`src/rtl/serial_reader_pkg.sv`:
```
// Shared definitions for the serial writer/reader pair: frame geometry and
// the reader's state encoding.
package serial_reader_pkg;

  localparam int DEF_WIDTH  = 64;
  localparam int DEF_CWIDTH = 6;

  typedef enum logic {
    IDLE  = 1'b0,
    SHIFT = 1'b1
  } state_e;

endpackage

```
`src/rtl/serial_reader_if.sv`:
```
// Valid/ready word channel from the serial reader to its consumer.
interface serial_reader_if #(
  parameter int width = 64
);

  logic [width-1:0] data_out;
  logic             data_valid;
  logic             data_ready;

  modport master (
    output data_out,
    output data_valid,
    input  data_ready
  );

  modport slave (
    input  data_out,
    input  data_valid,
    output data_ready
  );

endinterface

```
`src/rtl/serial_reader.sv`:
```
// Serial-in, parallel-out reader: captures mosi LSB first on enabled sclk
// edges and offers each completed word on a valid/ready channel.
module serial_reader
  import serial_reader_pkg::*;
#(
  parameter int width  = DEF_WIDTH,
  parameter int cwidth = DEF_CWIDTH
) (
  input  logic             sclk,
  input  logic             reset,
  input  logic             start,
  input  logic             enable,
  input  logic             mosi,
  output logic             busy,
  output logic             overrun,
  serial_reader_if.master  out_if
);

  state_e             state_q, state_d;
  logic [cwidth-1:0]  idx_q, idx_d;
  logic [width-1:0]   shreg_q, shreg_d;
  logic [width-1:0]   dout_q, dout_d;
  logic               valid_q, valid_d;
  logic               busy_q, busy_d;
  logic               overrun_q, overrun_d;
  logic               complete;

  // NOTE: every variable gets a default before any branch so this block can
  // never infer a latch; blocking '=' is correct here because it is combinational.
  always_comb begin
    state_d   = state_q;
    idx_d     = idx_q;
    shreg_d   = shreg_q;
    dout_d    = dout_q;
    valid_d   = valid_q;
    overrun_d = overrun_q;
    complete  = 1'b0;

    if (valid_q && out_if.data_ready) begin
      valid_d = 1'b0;
    end

    if (start) begin
      // Restart wins over a same-cycle enable; the stale partial word is dropped.
      state_d = SHIFT;
      idx_d   = '0;
      shreg_d = '0;
    end else if (state_q == SHIFT && enable) begin
      shreg_d[idx_q] = mosi;
      idx_d          = idx_q + cwidth'(1);
      if (idx_q == cwidth'(width - 1)) begin
        complete = 1'b1;
        state_d  = IDLE;
        idx_d    = '0;
      end
    end

    if (complete) begin
      if (!valid_q || out_if.data_ready) begin
        dout_d  = shreg_d;
        valid_d = 1'b1;
      end else begin
        overrun_d = 1'b1;
      end
    end

    busy_d = (state_d == SHIFT);
  end

  // NOTE: sequential state uses non-blocking '<=' only; the synchronous reset
  // clears the capture register too so a mid-frame reset leaves no residue.
  always_ff @(posedge sclk) begin
    if (reset) begin
      state_q   <= IDLE;
      idx_q     <= '0;
      shreg_q   <= '0;
      dout_q    <= '0;
      valid_q   <= 1'b0;
      busy_q    <= 1'b0;
      overrun_q <= 1'b0;
    end else begin
      state_q   <= state_d;
      idx_q     <= idx_d;
      shreg_q   <= shreg_d;
      dout_q    <= dout_d;
      valid_q   <= valid_d;
      busy_q    <= busy_d;
      overrun_q <= overrun_d;
    end
  end

  assign out_if.data_out   = dout_q;
  assign out_if.data_valid = valid_q;
  assign busy              = busy_q;
  assign overrun           = overrun_q;

endmodule

```
`src/flat_wrapper.sv`:
```
// flat-port wrapper written by rule: the top's interface ports become plain ports
module serial_reader_flat import serial_reader_pkg::*;
#(
  parameter int width  = DEF_WIDTH,
  parameter int cwidth = DEF_CWIDTH
)
  (sclk, reset, start, enable, mosi, busy, overrun, out_if_data_out, out_if_data_valid, out_if_data_ready);
  serial_reader_if #(.width(width)) out_if_i ();
  input  logic sclk;
  input  logic reset;
  input  logic start;
  input  logic enable;
  input  logic mosi;
  output logic busy;
  output logic overrun;
  output wire logic [$bits(out_if_i.data_out)-1:0] out_if_data_out;
  output wire logic [$bits(out_if_i.data_valid)-1:0] out_if_data_valid;
  input wire logic [$bits(out_if_i.data_ready)-1:0] out_if_data_ready;
  assign out_if_data_out = out_if_i.data_out;
  assign out_if_data_valid = out_if_i.data_valid;
  assign out_if_i.data_ready = out_if_data_ready;
  serial_reader #(.width(width), .cwidth(cwidth)) u_core (.sclk(sclk), .reset(reset), .start(start), .enable(enable), .mosi(mosi), .busy(busy), .overrun(overrun), .out_if(out_if_i));
endmodule
```
`config.mk`:
```
export PLATFORM = asap7
export DESIGN_NAME = serial_reader_flat
export DESIGN_NICKNAME = d
export VERILOG_FILES = /design/src/rtl/serial_reader_pkg.sv /design/src/rtl/serial_reader_if.sv /design/src/rtl/serial_reader.sv /design/src/flat_wrapper.sv
export SDC_FILE = /design/constraint.sdc
export NUM_CORES = 1
export LEC_CHECK = 0
export ABC_AREA = 1
export BUFFER_PORTS_ARGS = -buffer_cell BUFx2_ASAP7_75t_R
export CAP_MARGIN = 30
export CORE_MARGIN = 2.5
export CORE_UTILIZATION = 51
export CORNER = WC
export CTS_CLUSTER_DIAMETER = 15
export DETAILED_ROUTE_END_ITERATION = 10
export PLACE_DENSITY = 0.79
export SETUP_SLACK_MARGIN = 40.0
export SLEW_MARGIN = 20
export SYNTH_ARGS = -nofsm -noshare
export SYNTH_HDL_FRONTEND = slang
export SYNTH_SLANG_ARGS = --single-unit
export TNS_END_PERCENT = 50
```
`constraint.sdc`:
```
# times in ps, capacitances in fF
create_clock -name sclk -period 400 [get_ports sclk]
set_clock_uncertainty 15 [all_clocks]
set_input_delay 20 -clock sclk [delete_from_list [all_inputs] [get_ports sclk]]
set_output_delay 20 -clock sclk [all_outputs]
set_load 2 [all_outputs]
```
`asap7_excerpts/config.mk`:
```
# From asap7/config.mk (excerpt)
# The design's config.mk overrides what is set with ?=.
export DONT_USE_CELLS          = *x1p*_ASAP7* *xp*_ASAP7*
export DONT_USE_CELLS          += SDF* ICG*
export PLACE_DENSITY ?= 0.60
export MIN_ROUTING_LAYER       ?= M2
export MIN_CLK_ROUTING_LAYER   ?= M4
export MAX_ROUTING_LAYER       ?= M7
```
`asap7_excerpts/tech.lef`:
```
# From asap7/lef/asap7_tech_1x_201209.lef (excerpt)
LAYER M2
  TYPE ROUTING ;
  DIRECTION HORIZONTAL ;
  WIDTH 0.018 ;
  PITCH 0.045 0.036 ;
END M2
LAYER M3
  TYPE ROUTING ;
  DIRECTION VERTICAL ;
  PITCH 0.036 ;
  WIDTH 0.018 ;
END M3
LAYER M4
  TYPE ROUTING ;
  DIRECTION HORIZONTAL ;
  PITCH 0.048 ;
  WIDTH 0.024 ;
END M4
LAYER M5
  TYPE ROUTING ;
  DIRECTION VERTICAL ;
  PITCH 0.048 ;
  WIDTH 0.024 ;
END M5
LAYER M6
  TYPE ROUTING ;
  DIRECTION HORIZONTAL ;
  PITCH 0.064 ;
  WIDTH 0.032 ;
END M6
LAYER M7
  TYPE ROUTING ;
  DIRECTION VERTICAL ;
  PITCH 0.064 ;
  WIDTH 0.032 ;
  TYPE ROUTING ;
  DIRECTION VERTICAL ;
END M7
# From asap7/lef/asap7sc7p5t_28_R_1x_220121a.lef (excerpt)
SITE asap7sc7p5t
  CLASS CORE ;
  SIZE 0.054 BY 0.270 ;
END asap7sc7p5t
```
`asap7_excerpts/setRC.tcl`:
```
# From asap7/setRC.tcl (excerpt)
# kohm/um and fF/um, for estimates until the routed wires are extracted.
set_layer_rc -layer M2 -resistance 4.62311E-02 -capacitance 1.84542E-01
set_layer_rc -layer M3 -resistance 3.63251E-02 -capacitance 1.53955E-01
set_layer_rc -layer M4 -resistance 2.03083E-02 -capacitance 1.89434E-01
set_layer_rc -layer M5 -resistance 1.93005E-02 -capacitance 1.71593E-01
set_layer_rc -layer M6 -resistance 1.18619E-02 -capacitance 1.76146E-01
set_layer_rc -layer M7 -resistance 1.25311E-02 -capacitance 1.47030E-01
set_wire_rc -signal -resistance 3.23151E-02 -capacitance 1.73323E-01
set_wire_rc -clock -resistance 5.13971E-02 -capacitance 1.44549E-01
```
`asap7_excerpts/cells.lib`:
```
/* Parts of the Liberty data used for synthesis and timing (excerpt, values as in the source).
   Cells: for some kinds of gate, the type with the most instances after synthesis of run 1. It also
   covers part of the worst setup path after synthesis of run 1. Delay tables are given for some
   arcs of that path, cut to the rows and columns near its slews and loads. Of an arc's conditions,
   only those that set its delay on the path are kept. The other tables are samples, cut to their
   first index points. All files have the units and conditions of the first. Other cells, attributes
   and tables are omitted. */
/* asap7/lib/NLDM/asap7sc7p5t_AO_RVT_SS_nldm_211120.lib.gz */
library (asap7sc7p5t_AO_RVT_SS_nldm_211120) {
  delay_model : table_lookup;
  capacitive_load_unit (1,ff);
  leakage_power_unit : "1pW";
  time_unit : "1ps";
  voltage_unit : "1V";
  nom_temperature : 100;
  nom_voltage : 0.63;
  operating_conditions (PVT_0P63V_100C) {
    process : 1;
    temperature : 100;
    voltage : 0.63;
  }
  lu_table_template (delay_template_7x7_x1) {
    variable_1 : input_net_transition;
    variable_2 : total_output_net_capacitance;
  }
  cell (AOI21x1_ASAP7_75t_R) {
    area : 0.11664;
    leakage_power () {
      value : 1808.77;
    }
    pin (Y) {
      direction : output;
      function : "(!A1 * !B) + (!A2 * !B)";
      max_capacitance : 23.04;
      timing () {
        related_pin : "B";
        timing_sense : negative_unate;
        timing_type : combinational;
        when : "(A1 * !A2)";
        cell_fall (delay_template_7x7_x1) {
          index_1 ("20, 40");
          index_2 ("0.72, 1.44, 2.88");
          values ( \
            "14.2213, 17.3243, 22.6154", \
            "19.1656, 23.3249, 30.1635" \
          );
        }
      }
    }
    pin (A1) {
      direction : input;
      capacitance : 1.02945;
    }
    pin (A2) {
      direction : input;
      capacitance : 0.885352;
    }
    pin (B) {
      direction : input;
      capacitance : 1.06635;
    }
  }
}
/* asap7/lib/NLDM/asap7sc7p5t_INVBUF_RVT_SS_nldm_220122.lib.gz */
library (asap7sc7p5t_INVBUF_RVT_SS_nldm_211120) {
  lu_table_template (delay_template_7x7_x1) {
    variable_1 : input_net_transition;
    variable_2 : total_output_net_capacitance;
  }
  cell (BUFx12f_ASAP7_75t_R) {
    area : 0.26244;
    pin (Y) {
      direction : output;
      function : "A";
      max_capacitance : 368.64;
      timing () {
        related_pin : "A";
        timing_sense : positive_unate;
        timing_type : combinational;
        cell_rise (delay_template_7x7_x1) {
          index_1 ("40, 80, 160");
          index_2 ("5.76, 11.52");
          values ( \
            "32.95, 36.8993", \
            "42.113, 46.1799", \
            "54.9534, 59.3618" \
          );
        }
      }
    }
    pin (A) {
      direction : input;
      capacitance : 2.17579;
    }
  }
  cell (INVx1_ASAP7_75t_R) {
    area : 0.04374;
    leakage_power () {
      value : 707.158;
    }
    pin (Y) {
      direction : output;
      function : "!A";
      max_capacitance : 46.08;
    }
    pin (A) {
      direction : input;
      capacitance : 0.578766;
    }
  }
}
/* asap7/lib/NLDM/asap7sc7p5t_OA_RVT_SS_nldm_211120.lib.gz */
library (asap7sc7p5t_OA_RVT_SS_nldm_211120) {
  cell (OAI21x1_ASAP7_75t_R) {
    area : 0.11664;
    leakage_power () {
      value : 1909.21;
    }
    pin (Y) {
      direction : output;
      function : "(!A1 * !A2) + (!B)";
      max_capacitance : 46.08;
    }
    pin (A1) {
      direction : input;
      capacitance : 1.02824;
    }
    pin (A2) {
      direction : input;
      capacitance : 0.874367;
    }
    pin (B) {
      direction : input;
      capacitance : 1.16756;
    }
  }
}
/* asap7/lib/NLDM/asap7sc7p5t_SEQ_RVT_SS_nldm_220123.lib */
library (asap7sc7p5t_SEQ_RVT_SS_nldm_220123) {
  lu_table_template (delay_template_7x7) {
    variable_1 : input_net_transition;
    variable_2 : total_output_net_capacitance;
  }
  power_lut_template (passive_power_template_7x1) {
    variable_1 : input_transition_time;
  }
  cell (DFFHQNx1_ASAP7_75t_R) {
    area : 0.2916;
    leakage_power () {
      value : 3148.24;
    }
    pin (QN) {
      direction : output;
      function : "IQN";
      max_capacitance : 46.08;
      timing () {
        related_pin : "CLK";
        timing_sense : non_unate;
        timing_type : rising_edge;
        cell_rise (delay_template_7x7) {
          index_1 ("5, 10");
          index_2 ("2.88, 5.76");
          values ( \
            "89.0468, 110.158", \
            "90.8545, 111.962" \
          );
        }
      }
    }
    pin (CLK) {
      direction : input;
      capacitance : 0.446638;
      internal_power () {
        when : "(!D * !QN)";
        fall_power (passive_power_template_7x1) {
          index_1 ("5, 10, 20");
          values ( \
            "0.451302, 0.449199, 0.445102" \
          );
        }
      }
    }
    pin (D) {
      direction : input;
      capacitance : 0.524726;
    }
    ff (IQN,IQNN) {
      clocked_on : "CLK";
      next_state : "!D";
    }
  }
}
/* asap7/lib/NLDM/asap7sc7p5t_SIMPLE_RVT_SS_nldm_211120.lib.gz */
library (asap7sc7p5t_SIMPLE_RVT_SS_nldm_211120) {
  lu_table_template (delay_template_7x7_x1) {
    variable_1 : input_net_transition;
    variable_2 : total_output_net_capacitance;
  }
  cell (AND3x1_ASAP7_75t_R) {
    area : 0.08748;
    leakage_power () {
      value : 1507.8;
    }
    pin (Y) {
      direction : output;
      function : "(A * B * C)";
      max_capacitance : 46.08;
    }
    pin (A) {
      direction : input;
      capacitance : 0.548668;
    }
    pin (B) {
      direction : input;
      capacitance : 0.511133;
    }
    pin (C) {
      direction : input;
      capacitance : 0.510343;
    }
  }
  cell (NAND3x2_ASAP7_75t_R) {
    area : 0.2916;
    pin (Y) {
      direction : output;
      function : "(!A) + (!B) + (!C)";
      max_capacitance : 92.16;
      timing () {
        related_pin : "A";
        timing_sense : negative_unate;
        timing_type : combinational;
        cell_rise (delay_template_7x7_x1) {
          index_1 ("20, 40");
          index_2 ("11.52, 23.04");
          values ( \
            "53.5123, 90.7622", \
            "60.6683, 97.7947" \
          );
        }
      }
    }
    pin (A) {
      direction : input;
      capacitance : 2.46724;
    }
    pin (B) {
      direction : input;
      capacitance : 2.40927;
    }
    pin (C) {
      direction : input;
      capacitance : 2.20627;
    }
  }
  cell (NOR2x2_ASAP7_75t_R) {
    area : 0.1458;
    pin (Y) {
      direction : output;
      function : "(!A * !B)";
      max_capacitance : 92.16;
      timing () {
        related_pin : "A";
        timing_sense : negative_unate;
        timing_type : combinational;
        cell_fall (delay_template_7x7_x1) {
          index_1 ("40, 80");
          index_2 ("5.76, 11.52, 23.04");
          values ( \
            "35.8655, 49.7861, 77.8658", \
            "49.063, 65.4783, 93.3332" \
          );
        }
      }
    }
    pin (A) {
      direction : input;
      capacitance : 1.81013;
    }
    pin (B) {
      direction : input;
      capacitance : 1.92722;
    }
  }
}
```
# Word-level counts from Yosys, hierarchy flattened
# Index checks and enable logic that the tools add are counted.
word_totals:
  register_bits: 137
  out_inout_bits: 67
  elab_cells: 37
op_classes:
  n_addsub: 1
  order_cmp: 2
  n_eq_ne: 1
  muxes: 15
  bitwise_logic: 1
  reduce_logical: 11
op_table:
  columns: ["op", "n"]
  rows:
  - ["two-way mux 64 bit", 2]
  - ["bitwise mux 64 bit", 1]
  - ["two-way mux 1 bit", 10]
  - ["< comparator 6 x 7 -> 1 bit, second input constant", 1]
  - ["adder 6 x 1 -> 6 bit, second input constant", 1]
  - ["demux 1 bit (select 6 bit)", 1]
  - ["== test 6 bit, second input constant", 1]
  - [">= comparator 6 x 1 -> 1 bit, second input constant", 1]
  - ["two-way mux 6 bit", 1]
  - ["AND reduction 2 bit", 3]
  - ["nonzero test 2 bit", 2]
  - ["logical AND 1 bit", 3]
  - ["OR reduction 2 bit", 1]
  - ["zero test 1 bit", 1]
  - ["logical OR 1 bit", 1]
  - ["inverter 1 bit", 1]

# Logic depth before layout (Yosys ltp)
# Gate-level depths: netlist of run 1.
depth:
  ltp_word: 7
  ltp_mapped: 8
  depth_no_buf: 8

# Least setup slack after synthesis of run 1
# No wires, ideal clock.
synth_path:
  path_kind: "reg2reg"
  from: "register u_core.state_q"
  to: "register u_core.dout_q[0] (netlist: u_core.out_if.data_out[0])"
  setup_ps: 29.7
  t_arrival_ps: 381.1
  path_slack_ps: -25.8
  stages_incl_launch_ff: 8
  n_path_buf: 1
  period_less_slack_ps: 425.8
  path_cell_list: "DFFHQNx1 NOR2x2 NAND2x2 NOR2x2 NAND3x2 BUFx12f AOI21x1 NOR2x2"
synth_between:
  elab_chain_cells: 4
synth_lines:
  columns: ["element", "line_no", "source"]
  rows:
  - ["start: declaration", "serial_reader.sv:19", "state_e state_q, state_d;"]
  - ["start signal: assignment", "serial_reader.sv:82", "state_q <= state_d;"]
  - ["logical AND 1 bit (*)", "serial_reader.sv:48", "end else if (state_q == SHIFT && enable) begin"]
  - ["two-way mux 1 bit", "serial_reader.sv:48", null]
  - ["two-way mux 1 bit", "serial_reader.sv:43", "if (start) begin"]
  - ["AND reduction 2 bit (no line)", null, null]
  - ["end signal: assignment", "serial_reader.sv:85", "dout_q <= dout_d;"]
  - ["end: declaration", "serial_reader.sv:22", "logic [width-1:0] dout_q, dout_d;"]
# Every way passes the cells marked *; elsewhere a longest branch is shown, timed or not.
# A chain may end at the register's enable or synchronous reset.

# Worst setup path after layout of run 1
layout_path:
  from: "register u_core.idx_q[4]"
  to: "register u_core.dout_q[33] (netlist: u_core.out_if.data_out[33])"
layout_between:
  elab_chain_cells: 7
layout_lines:
  columns: ["element", "line_no", "source"]
  rows:
  - ["start: declaration", "serial_reader.sv:20", "logic [cwidth-1:0] idx_q, idx_d;"]
  - ["start signal: assignment", "serial_reader.sv:83", "idx_q <= idx_d;"]
  - ["< comparator 6 x 7 -> 1 bit (not written as such) / >= comparator 6 x 1 -> 1 bit (equally long branches)", "serial_reader.sv:49", "shreg_d[idx_q] = mosi;"]
  - ["logical AND 1 bit (not written as such)", "serial_reader.sv:49", null]
  - ["two-way mux 1 bit (not written as such)", "serial_reader.sv:49", null]
  - ["demux 1 bit (select 6 bit)", "serial_reader.sv:49", null]
  - ["bitwise mux 64 bit", "serial_reader.sv:49", null]
  - ["two-way mux 64 bit", "serial_reader.sv:48", null]
  - ["two-way mux 64 bit", "serial_reader.sv:43", null]
# Parallel ways exist; a longest one is shown, timed or not.

# The excerpt's cells in the synthesized netlist of run 1
synth_cells_by_type:
  columns: ["lib_cell", "n", "area_um2"]
  rows:
  - ["DFFHQNx1", 136, 39.658]
  - ["AOI21x1", 128, 14.930]
  - ["OAI21x1", 103, 12.014]
  - ["INVx1", 96, 4.199]
  - ["AND3x1", 67, 5.861]
  - ["NOR2x2", 64, 9.331]
  - ["BUFx12f", 6, 1.575]
  - ["NAND3x2", 4, 1.166]
  - ["types not in the excerpt (23)", 207, 22.351]
  - ["total", 811, 111.085]

# Slew, load and delay along the worst setup path after synthesis of run 1
# No wires, ideal clock.
synth_launch:
  path_kind: "reg2reg"
  launch_clk_at_ps: 0.0
synth_arcs:
  columns: ["lib_cell", "pins", "edge_in_out", "input_slew_ps", "fanout", "output_load_fF", "arc_delay_ps", "out_arrival_ps"]
  rows:
  - ["DFFHQNx1", "CLK->QN", "rise->rise", 0.0, 3, 3.79, 93.9, 93.9]
  - ["NOR2x2", "A->Y", "rise->fall", 71.0, 6, 7.96, 52.2, 146.1]
  - ["NAND2x2", "A->Y", "fall->rise", 58.1, 4, 3.56, 40.1, 186.2]
  - ["NOR2x2", "B->Y", "rise->fall", 45.9, 3, 3.94, 30.5, 216.7]
  - ["NAND3x2", "A->Y", "fall->rise", 31.3, 9, 16.25, 72.8, 289.6]
  - ["BUFx12f", "A->Y", "rise->rise", 138.9, 10, 10.66, 55.2, 344.8]
  - ["AOI21x1", "B->Y", "rise->fall", 24.5, 1, 1.92, 20.6, 365.4]
  - ["NOR2x2", "B->Y", "fall->rise", 33.4, 1, 0.52, 15.7, 381.1]
synth_capture:
  t_arrival_ps: 381.1
  required_ps: 355.3
  path_slack_ps: -25.8

==> results of run 1 <==
power by group through the flow:
stage / Clock [mW] / Combinational, mW / Sequential (mW)
after global placement: 0 / 0.0353 / 0.329
final: 0.407 / 0.0420 / 0.318
after CTS: 0.406 / 0.0404 / 0.319
after floorplan: 0 / 0.0297 / 0.329
after detailed placement: 0 / 0.0354 / 0.329
after global routing: 0.419 / 0.0433 / 0.318
sequential cells by signal (all words and copies together), names as in the netlist:
register                  cells
u_core.out_if.data_out       64
u_core.shreg_q               63
u_core.idx_q                  6
u_core.out_if.data_valid      1
u_core.overrun                1
u_core.state_q                1
worst register-to-register path, delay by kind of cell (launching register included):
family | cells | stage delay [ps]
flops | 1 | 106
buf+inv | 3 | 120
simple gates | 4 | 134
compound gates | 1 | 27
cell families after synthesis:
logic type      after synthesis  share of synthesized area [%]
simple gates                264                           29.0
compound gates              244                           25.3
flops                       136                           35.7
buf+inv                     167                           9.95
layout make-up:
type,instances,area [µm²]
clock inverters,4,0.292
well taps,106,3.09
clock buffers,28,6.52
multi-input cells,512,63.7
flip-flops and latches,136,39.7
fillers,836,68.2
inverters,103,4.90
repair buffers,222,23.8
how the worst min path moves through the flow:
| stage | from | endpoint | cells past startpoint |
|---|---|---|---|
| final | out_if_data_ready | u_core.out_if.data_valid$_SDFF_PP0_ | 6 |
| after global routing | out_if_data_ready | u_core.out_if.data_valid$_SDFF_PP0_ | 6 |
| after CTS | out_if_data_ready | u_core.out_if.data_valid$_SDFF_PP0_ | 6 |
| after detailed placement | reset | u_core.out_if.data_valid$_SDFF_PP0_ | 2 |
| after global placement | reset | u_core.out_if.data_valid$_SDFF_PP0_ | 2 |
| after floorplan | reset | u_core.out_if.data_valid$_SDFF_PP0_ | 1 |
stage by stage:
step / setup TNS [ps] / std cells / utilization [%]
floorplan: -1488 / 811 / -
global placement: -1273 / 1014 / 58.1
detailed placement: -1745 / 1014 / 58.1
CTS: -2.91 / 1099 / 66.4
global route: -1748 / 1111 / 67.6
finish: -1205 / 1111 / 67.6
layer usage:
| layer | track usage [%] | wire length [µm] |
|---|---|---|
| M4 | 3.10 | 301 |
| M2 | 16.6 | 890 |
| M7 | 0 | 0 |
| M6 | 0 | 0 |
| M3 | 17.8 | 1490 |
| M5 | 2.03 | 71 |
placed cells by master, fill, tap and decap left out, types with 8 or more instances in the layout:
cell	instances
DFFHQNx1	136
AOI21x1	128
BUFx2	118
OAI21x1	103
INVx1	88
NOR2x2	80
AND3x1	67
BUFx6f	48
NOR3x1	36
BUFx3	31
NAND2x1	22
BUFx10	19
BUFx12f	18
NAND2x2	15
INVx2	10
AO21x1	10
OR4x1	10
NAND3x2	10
NOR2x1	8
repair_timing:
item	CTS	global route
cloned	9	1
setup endpoints to repair	132	133
setup buffers	33	11
pin swaps	103	47
hold buffers	11	0
endpoints found under the hold margin	55	0
resized for setup	123	25
==> flow_metrics.tcl, run 1 <==
set metrics [dict create \
    clockBufferDepth 2 \
    grt_overflow 0 \
    drt_iter0_drc 149 \
    area_growth_pct 27.8 \
    cp-endpoint "u_core.out_if.data_out[33]$_SDFFE_PP0P_" \
    synthArstFlopShare_pct 0 \
    ant_nets 0 \
    dieArea_um2 390 \
    relSlewSlack_pct 42.2 \
    period_share_pct 106 \
    r2r-end "u_core.out_if.data_out[33]$_SDFFE_PP0P_" \
    path_clk_slew_ps 24 \
    finalCriticalPeriod_ps 426 \
    synth_flop_cell "DFFHQNx1" \
    start_util_pct 52.9 \
    p_sw_mw 0.162 \
    path_delay_family "simple AND/OR/NAND/NOR gates" \
    synth_nets 817 \
    num_vias 8024 \
    ios 73 \
    p_leak_nw 2210 \
    stdcell_area_um2 142 \
    reg2reg_slack_ps -26 \
    core_um2 210 \
    ys_seq_area_share_pct 35.7 \
    crit_top_cell "NOR2x2" \
    timing.critical_path.from "u_core.idx_q[4]$_SDFFE_PP0P_" \
    slew_violations 0 \
    path_buf_inv 3 \
    yosys_warnings 1 \
    p_comb_share_pct 5.5 \
    drc 0 \
    reg2reg_from "u_core.idx_q[4]$_SDFFE_PP0P_" \
    syn_area_per_cell_um2 0.137 \
    clockRootBuffer "BUFx4" \
    setup_slack_ps -25.8 \
    portBuffers 72 \
    synth.most_common_cell "DFFHQNx1" \
    grt_max_degree 36 \
    clockPowerShare_pct 53.0 \
    insertion_delay_ps 126 \
    first_pass_iters 4 \
    critPathRequiredTime_ps 487 \
    rr_worst_depth 8 \
    synthesis.area_um2 111 \
    finalHoldViolCount 0 \
    path_cells "NOR3x1 > INVx1 > NOR2x2 > NAND3x2 > BUFx6f > BUFx12f > AOI21x1 > NOR2x2" \
    synth_top_area_share_pct 35.7 \
    worst-path-max-fanout 7 \
    cts_tree "done" \
    cp_data_arrival_time_ps 512 \
    synth_seq_cells 136 \
    core.rowCount 53 \
    grt_first_pass_wirelength_um 4050 \
    hold_path_class "primary input to flip-flop" \
    numCtsBuffers 17 \
    worst-path-stages 8 \
    wire_per_inst_um 2.48 \
    maxCapViolCount 0 \
    viasPerCell 7.22 \
    nNetsFinal 998 \
    status "finished, violations left" \
    finalSetupViolations 89 \
    rsz0062_at_grt "true" \
    grt_pass1_vias 7464 \
    synth_cell_types 31 \
    seqPwrFrac_pct 41.5 \
    slowest_stage "DFFHQNx1" \
    violations "negative setup slack" \
    worst_slew_pin_slew_ps 185 \
    switching_share_pct 21.1 \
    critPathKind "flip-flop to flip-flop" \
    grt_usage_pct 8.19 \
    antennaDiodeCount 0 \
    dieWidth_um 19.8 \
    synth_area_leaders "DFFHQNx1 (36%), AOI21x1 (13%), OAI21x1 (11%)" \
    cts_sinks 136 \
    p_per_area_mw_per_mm2 5400 \
    dp_hpwl_um 1650 \
    startpoint_type "flip-flop" \
    routed_wl_um 2750 \
    drive_gt1_share_pct 38.6 \
    gp_congestion 0.578 \
    postSynthCellCount 811 \
    intPower_mw 0.603 \
    p_total_mw 0.767 \
    ir_worst_vdd_mv 2.69 \
    worstSetupEndpointType "flip-flop" \
    synth_top_area_cell "DFFHQNx1" \
    die_h_um 19.8 \
    post-place-ws_ps -39.3 \
    synth_common_cells "DFFHQNx1 (136), AOI21x1 (128), OAI21x1 (103), INVx1 (96), AND3x1 (67)" \
    hold_ws_ps 13.2 \
    fmax_ghz 2.35 \
    cp_slowest_stage_delay_ps 106 \
    dpl-instance-area_um2 122 \
    cts_htree_levels 4 \
]
No activity file was read; power rests on OpenSTA's default activity.
==> run 2, diff against run 1 <==
CTS_BUF_LIST = BUFx4_ASAP7_75t_R   (was unset)
==> run 2 against run 1 <==
The run still ends with negative setup slack unresolved. Clock power is 53% lower. Cell area decreased by 1.5%. Die area unchanged. Critical endpoint is now u_core.out_if.data_out[44]$_SDFFE_PP0P_.
==> flow_metrics.tcl, run 2 (same netlist as run 1, synthesis figures left out) <==
set metrics [dict create \
    timing.critical_path.from "u_core.idx_q[0]$_SDFFE_PP0P_" \
    dp_hpwl_um 1650 \
    path_delay_family "buffers and inverters" \
    p_total_mw 0.551 \
    rsz0062_at_grt "true" \
    layout_commonest_cell "DFFHQNx1" \
    grt_usage_pct 7.79 \
    path_clk_slew_ps 36 \
    maxCapViolCount 0 \
    fmax_ghz 2.37 \
    cp-endpoint "u_core.out_if.data_out[44]$_SDFFE_PP0P_" \
    cp_slowest_stage_delay_ps 96 \
    finalHoldViolCount 0 \
    r2r-end "u_core.out_if.data_out[44]$_SDFFE_PP0P_" \
    p_per_area_mw_per_mm2 3940 \
    first_pass_iters 4 \
    grt_pass1_vias 7308 \
    worst_slew_pin_slew_ps 186 \
    cts_sinks 136 \
    die_h_um 19.8 \
    largest_reg_flops 64 \
    path_buf_inv 4 \
    layout_common_cells "DFFHQNx1 (136), AOI21x1 (128), BUFx2 (124), OAI21x1 (103), INVx1 (84)" \
    startpoint_type "flip-flop" \
    grt_max_degree 36 \
    violations "negative setup slack" \
    core.rowCount 53 \
    grt_first_pass_wirelength_um 3900 \
    critPathRequiredTime_ps 474 \
    clockRootBuffer "BUFx4" \
    core_um2 210 \
    ir_worst_vdd_mv 1.59 \
    antennaDiodeCount 0 \
    setup_slack_ps -22.3 \
    finalCriticalPeriod_ps 422 \
    critPathKind "flip-flop to flip-flop" \
    slowest_stage "DFFHQNx1" \
    rr_worst_depth 9 \
    area_growth_pct 25.9 \
    gp_congestion 0.578 \
    p_leak_nw 2200 \
    slew_violations 0 \
    reg2reg_from "u_core.idx_q[0]$_SDFFE_PP0P_" \
    worst-path-max-fanout 6 \
    dieWidth_um 19.8 \
    hold_ws_ps 18.0 \
    path_cells "BUFx6f > BUFx12f > BUFx6f > NAND3x2 > BUFx6f > NOR3x1 > AOI21x1 > AOI21x1 > NOR2x2" \
    num_vias 8104 \
    cts_htree_levels 4 \
    hold_path_class "primary input to flip-flop" \
    dieArea_um2 390 \
    insertion_delay_ps 112 \
    multi_input_area_um2 63.3 \
    clockBufferDepth 2 \
    reg2reg_slack_ps -22 \
    wire_per_inst_um 2.41 \
    hold_depth 6 \
    drive_gt1_share_pct 39.7 \
    period_share_pct 106 \
    cp_data_arrival_time_ps 497 \
    ios 73 \
    viasPerCell 7.18 \
    ant_nets 0 \
    ff_latch_area_um2 39.7 \
    crit_top_cell "BUFx6f" \
    routed_wl_um 2720 \
    status "finished, violations left" \
    relSlewSlack_pct 41.8 \
    worstSetupEndpointType "flip-flop" \
    drc 0 \
    drt_iter0_drc 187 \
    finalSetupViolations 89 \
    worst-path-stages 9 \
    cts_tree "done" \
    nNetsFinal 1016 \
    numCtsBuffers 17 \
    start_util_pct 52.9 \
    grt_overflow 0 \
    nFillCells 894 \
    portBuffers 72 \
]
run 2: cell count changes in the layout (fill, tap and decap cells not counted), moves of 5 or more:
cell / delta
INVx4: +7
NOR2x1: +6
BUFx10: -19
INVx2: +9
BUFx2: +6
BUFx4: +16
BUFx24: -5
NOR2x2: -6
BUFx6f: +9
run 2: where the power goes:
| part | switching (mW) | internal, mW | total (mW) |
|---|---|---|---|
| sequential | 0.000282 | 0.315 | 0.316 |
| combinational | 0.0288 | 0.0118 | 0.0424 |
| clock | 0.122 | 0.0706 | 0.192 |
| total | 0.151 | 0.398 | 0.551 |
run 2: metal layers:
layer,vias up,wire length (µm),share of wire (%),track usage [%]
M1,3061,-,-,-
M7,-,0,0,0
M3,536,1440,53,16.3
M5,0,75,2.8,1.83
M4,80,305,11,2.81
M6,0,0,0,0
M2,4427,899,33,16.7
run 2: worst min-delay path by stage:
stage                     slack [ps]   from                                   to
final                             18  reset  u_core.out_if.data_valid$_SDFF_PP0_
after global routing               8  reset  u_core.out_if.data_valid$_SDFF_PP0_
after CTS                          5  reset  u_core.out_if.data_valid$_SDFF_PP0_
after detailed placement          34  reset  u_core.out_if.data_valid$_SDFF_PP0_
after global placement            35  reset  u_core.out_if.data_valid$_SDFF_PP0_
after floorplan                   -4  reset  u_core.out_if.data_valid$_SDFF_PP0_
run 2: what timing repair did:
item	CTS	global route
setup endpoints to repair	132	133
cloned	10	3
pin swaps	145	109
hold buffers	9	0
resized for setup	118	46
endpoints found under the hold margin	36	0
setup buffers	41	20
run 2: worst register-to-register path, stage by stage (launching register included):
cell	delay, ps
DFFHQNx1	96
BUFx6f	41
BUFx12f	30
BUFx6f	28
NAND3x2	35
BUFx6f	45
NOR3x1	28
AOI21x1	28
AOI21x1	35
NOR2x2	19
run 2: layout make-up:
class	instances	area share (%)
sequential	136	28.4
inverter	103	3.58
timing repair buffer	241	18.6
multi-input combinational	511	45.3
clock buffer	17	1.24
tap	106	2.21
clock inverter	15	0.771
run 2: through the flow:
stage	area (µm²)	std cells	TNS, ps	utilization [%]	setup WS [ps]
floorplan	112	811	-1488	-	-25.4
global placement	122	1014	-1273	58.1	-30.0
detailed placement	122	1014	-1745	58.1	-39.3
CTS	135	1106	-6.34	64.4	-3.14
global route	140	1129	-1364	66.5	-26.4
finish	140	1129	-839	66.5	-22.3
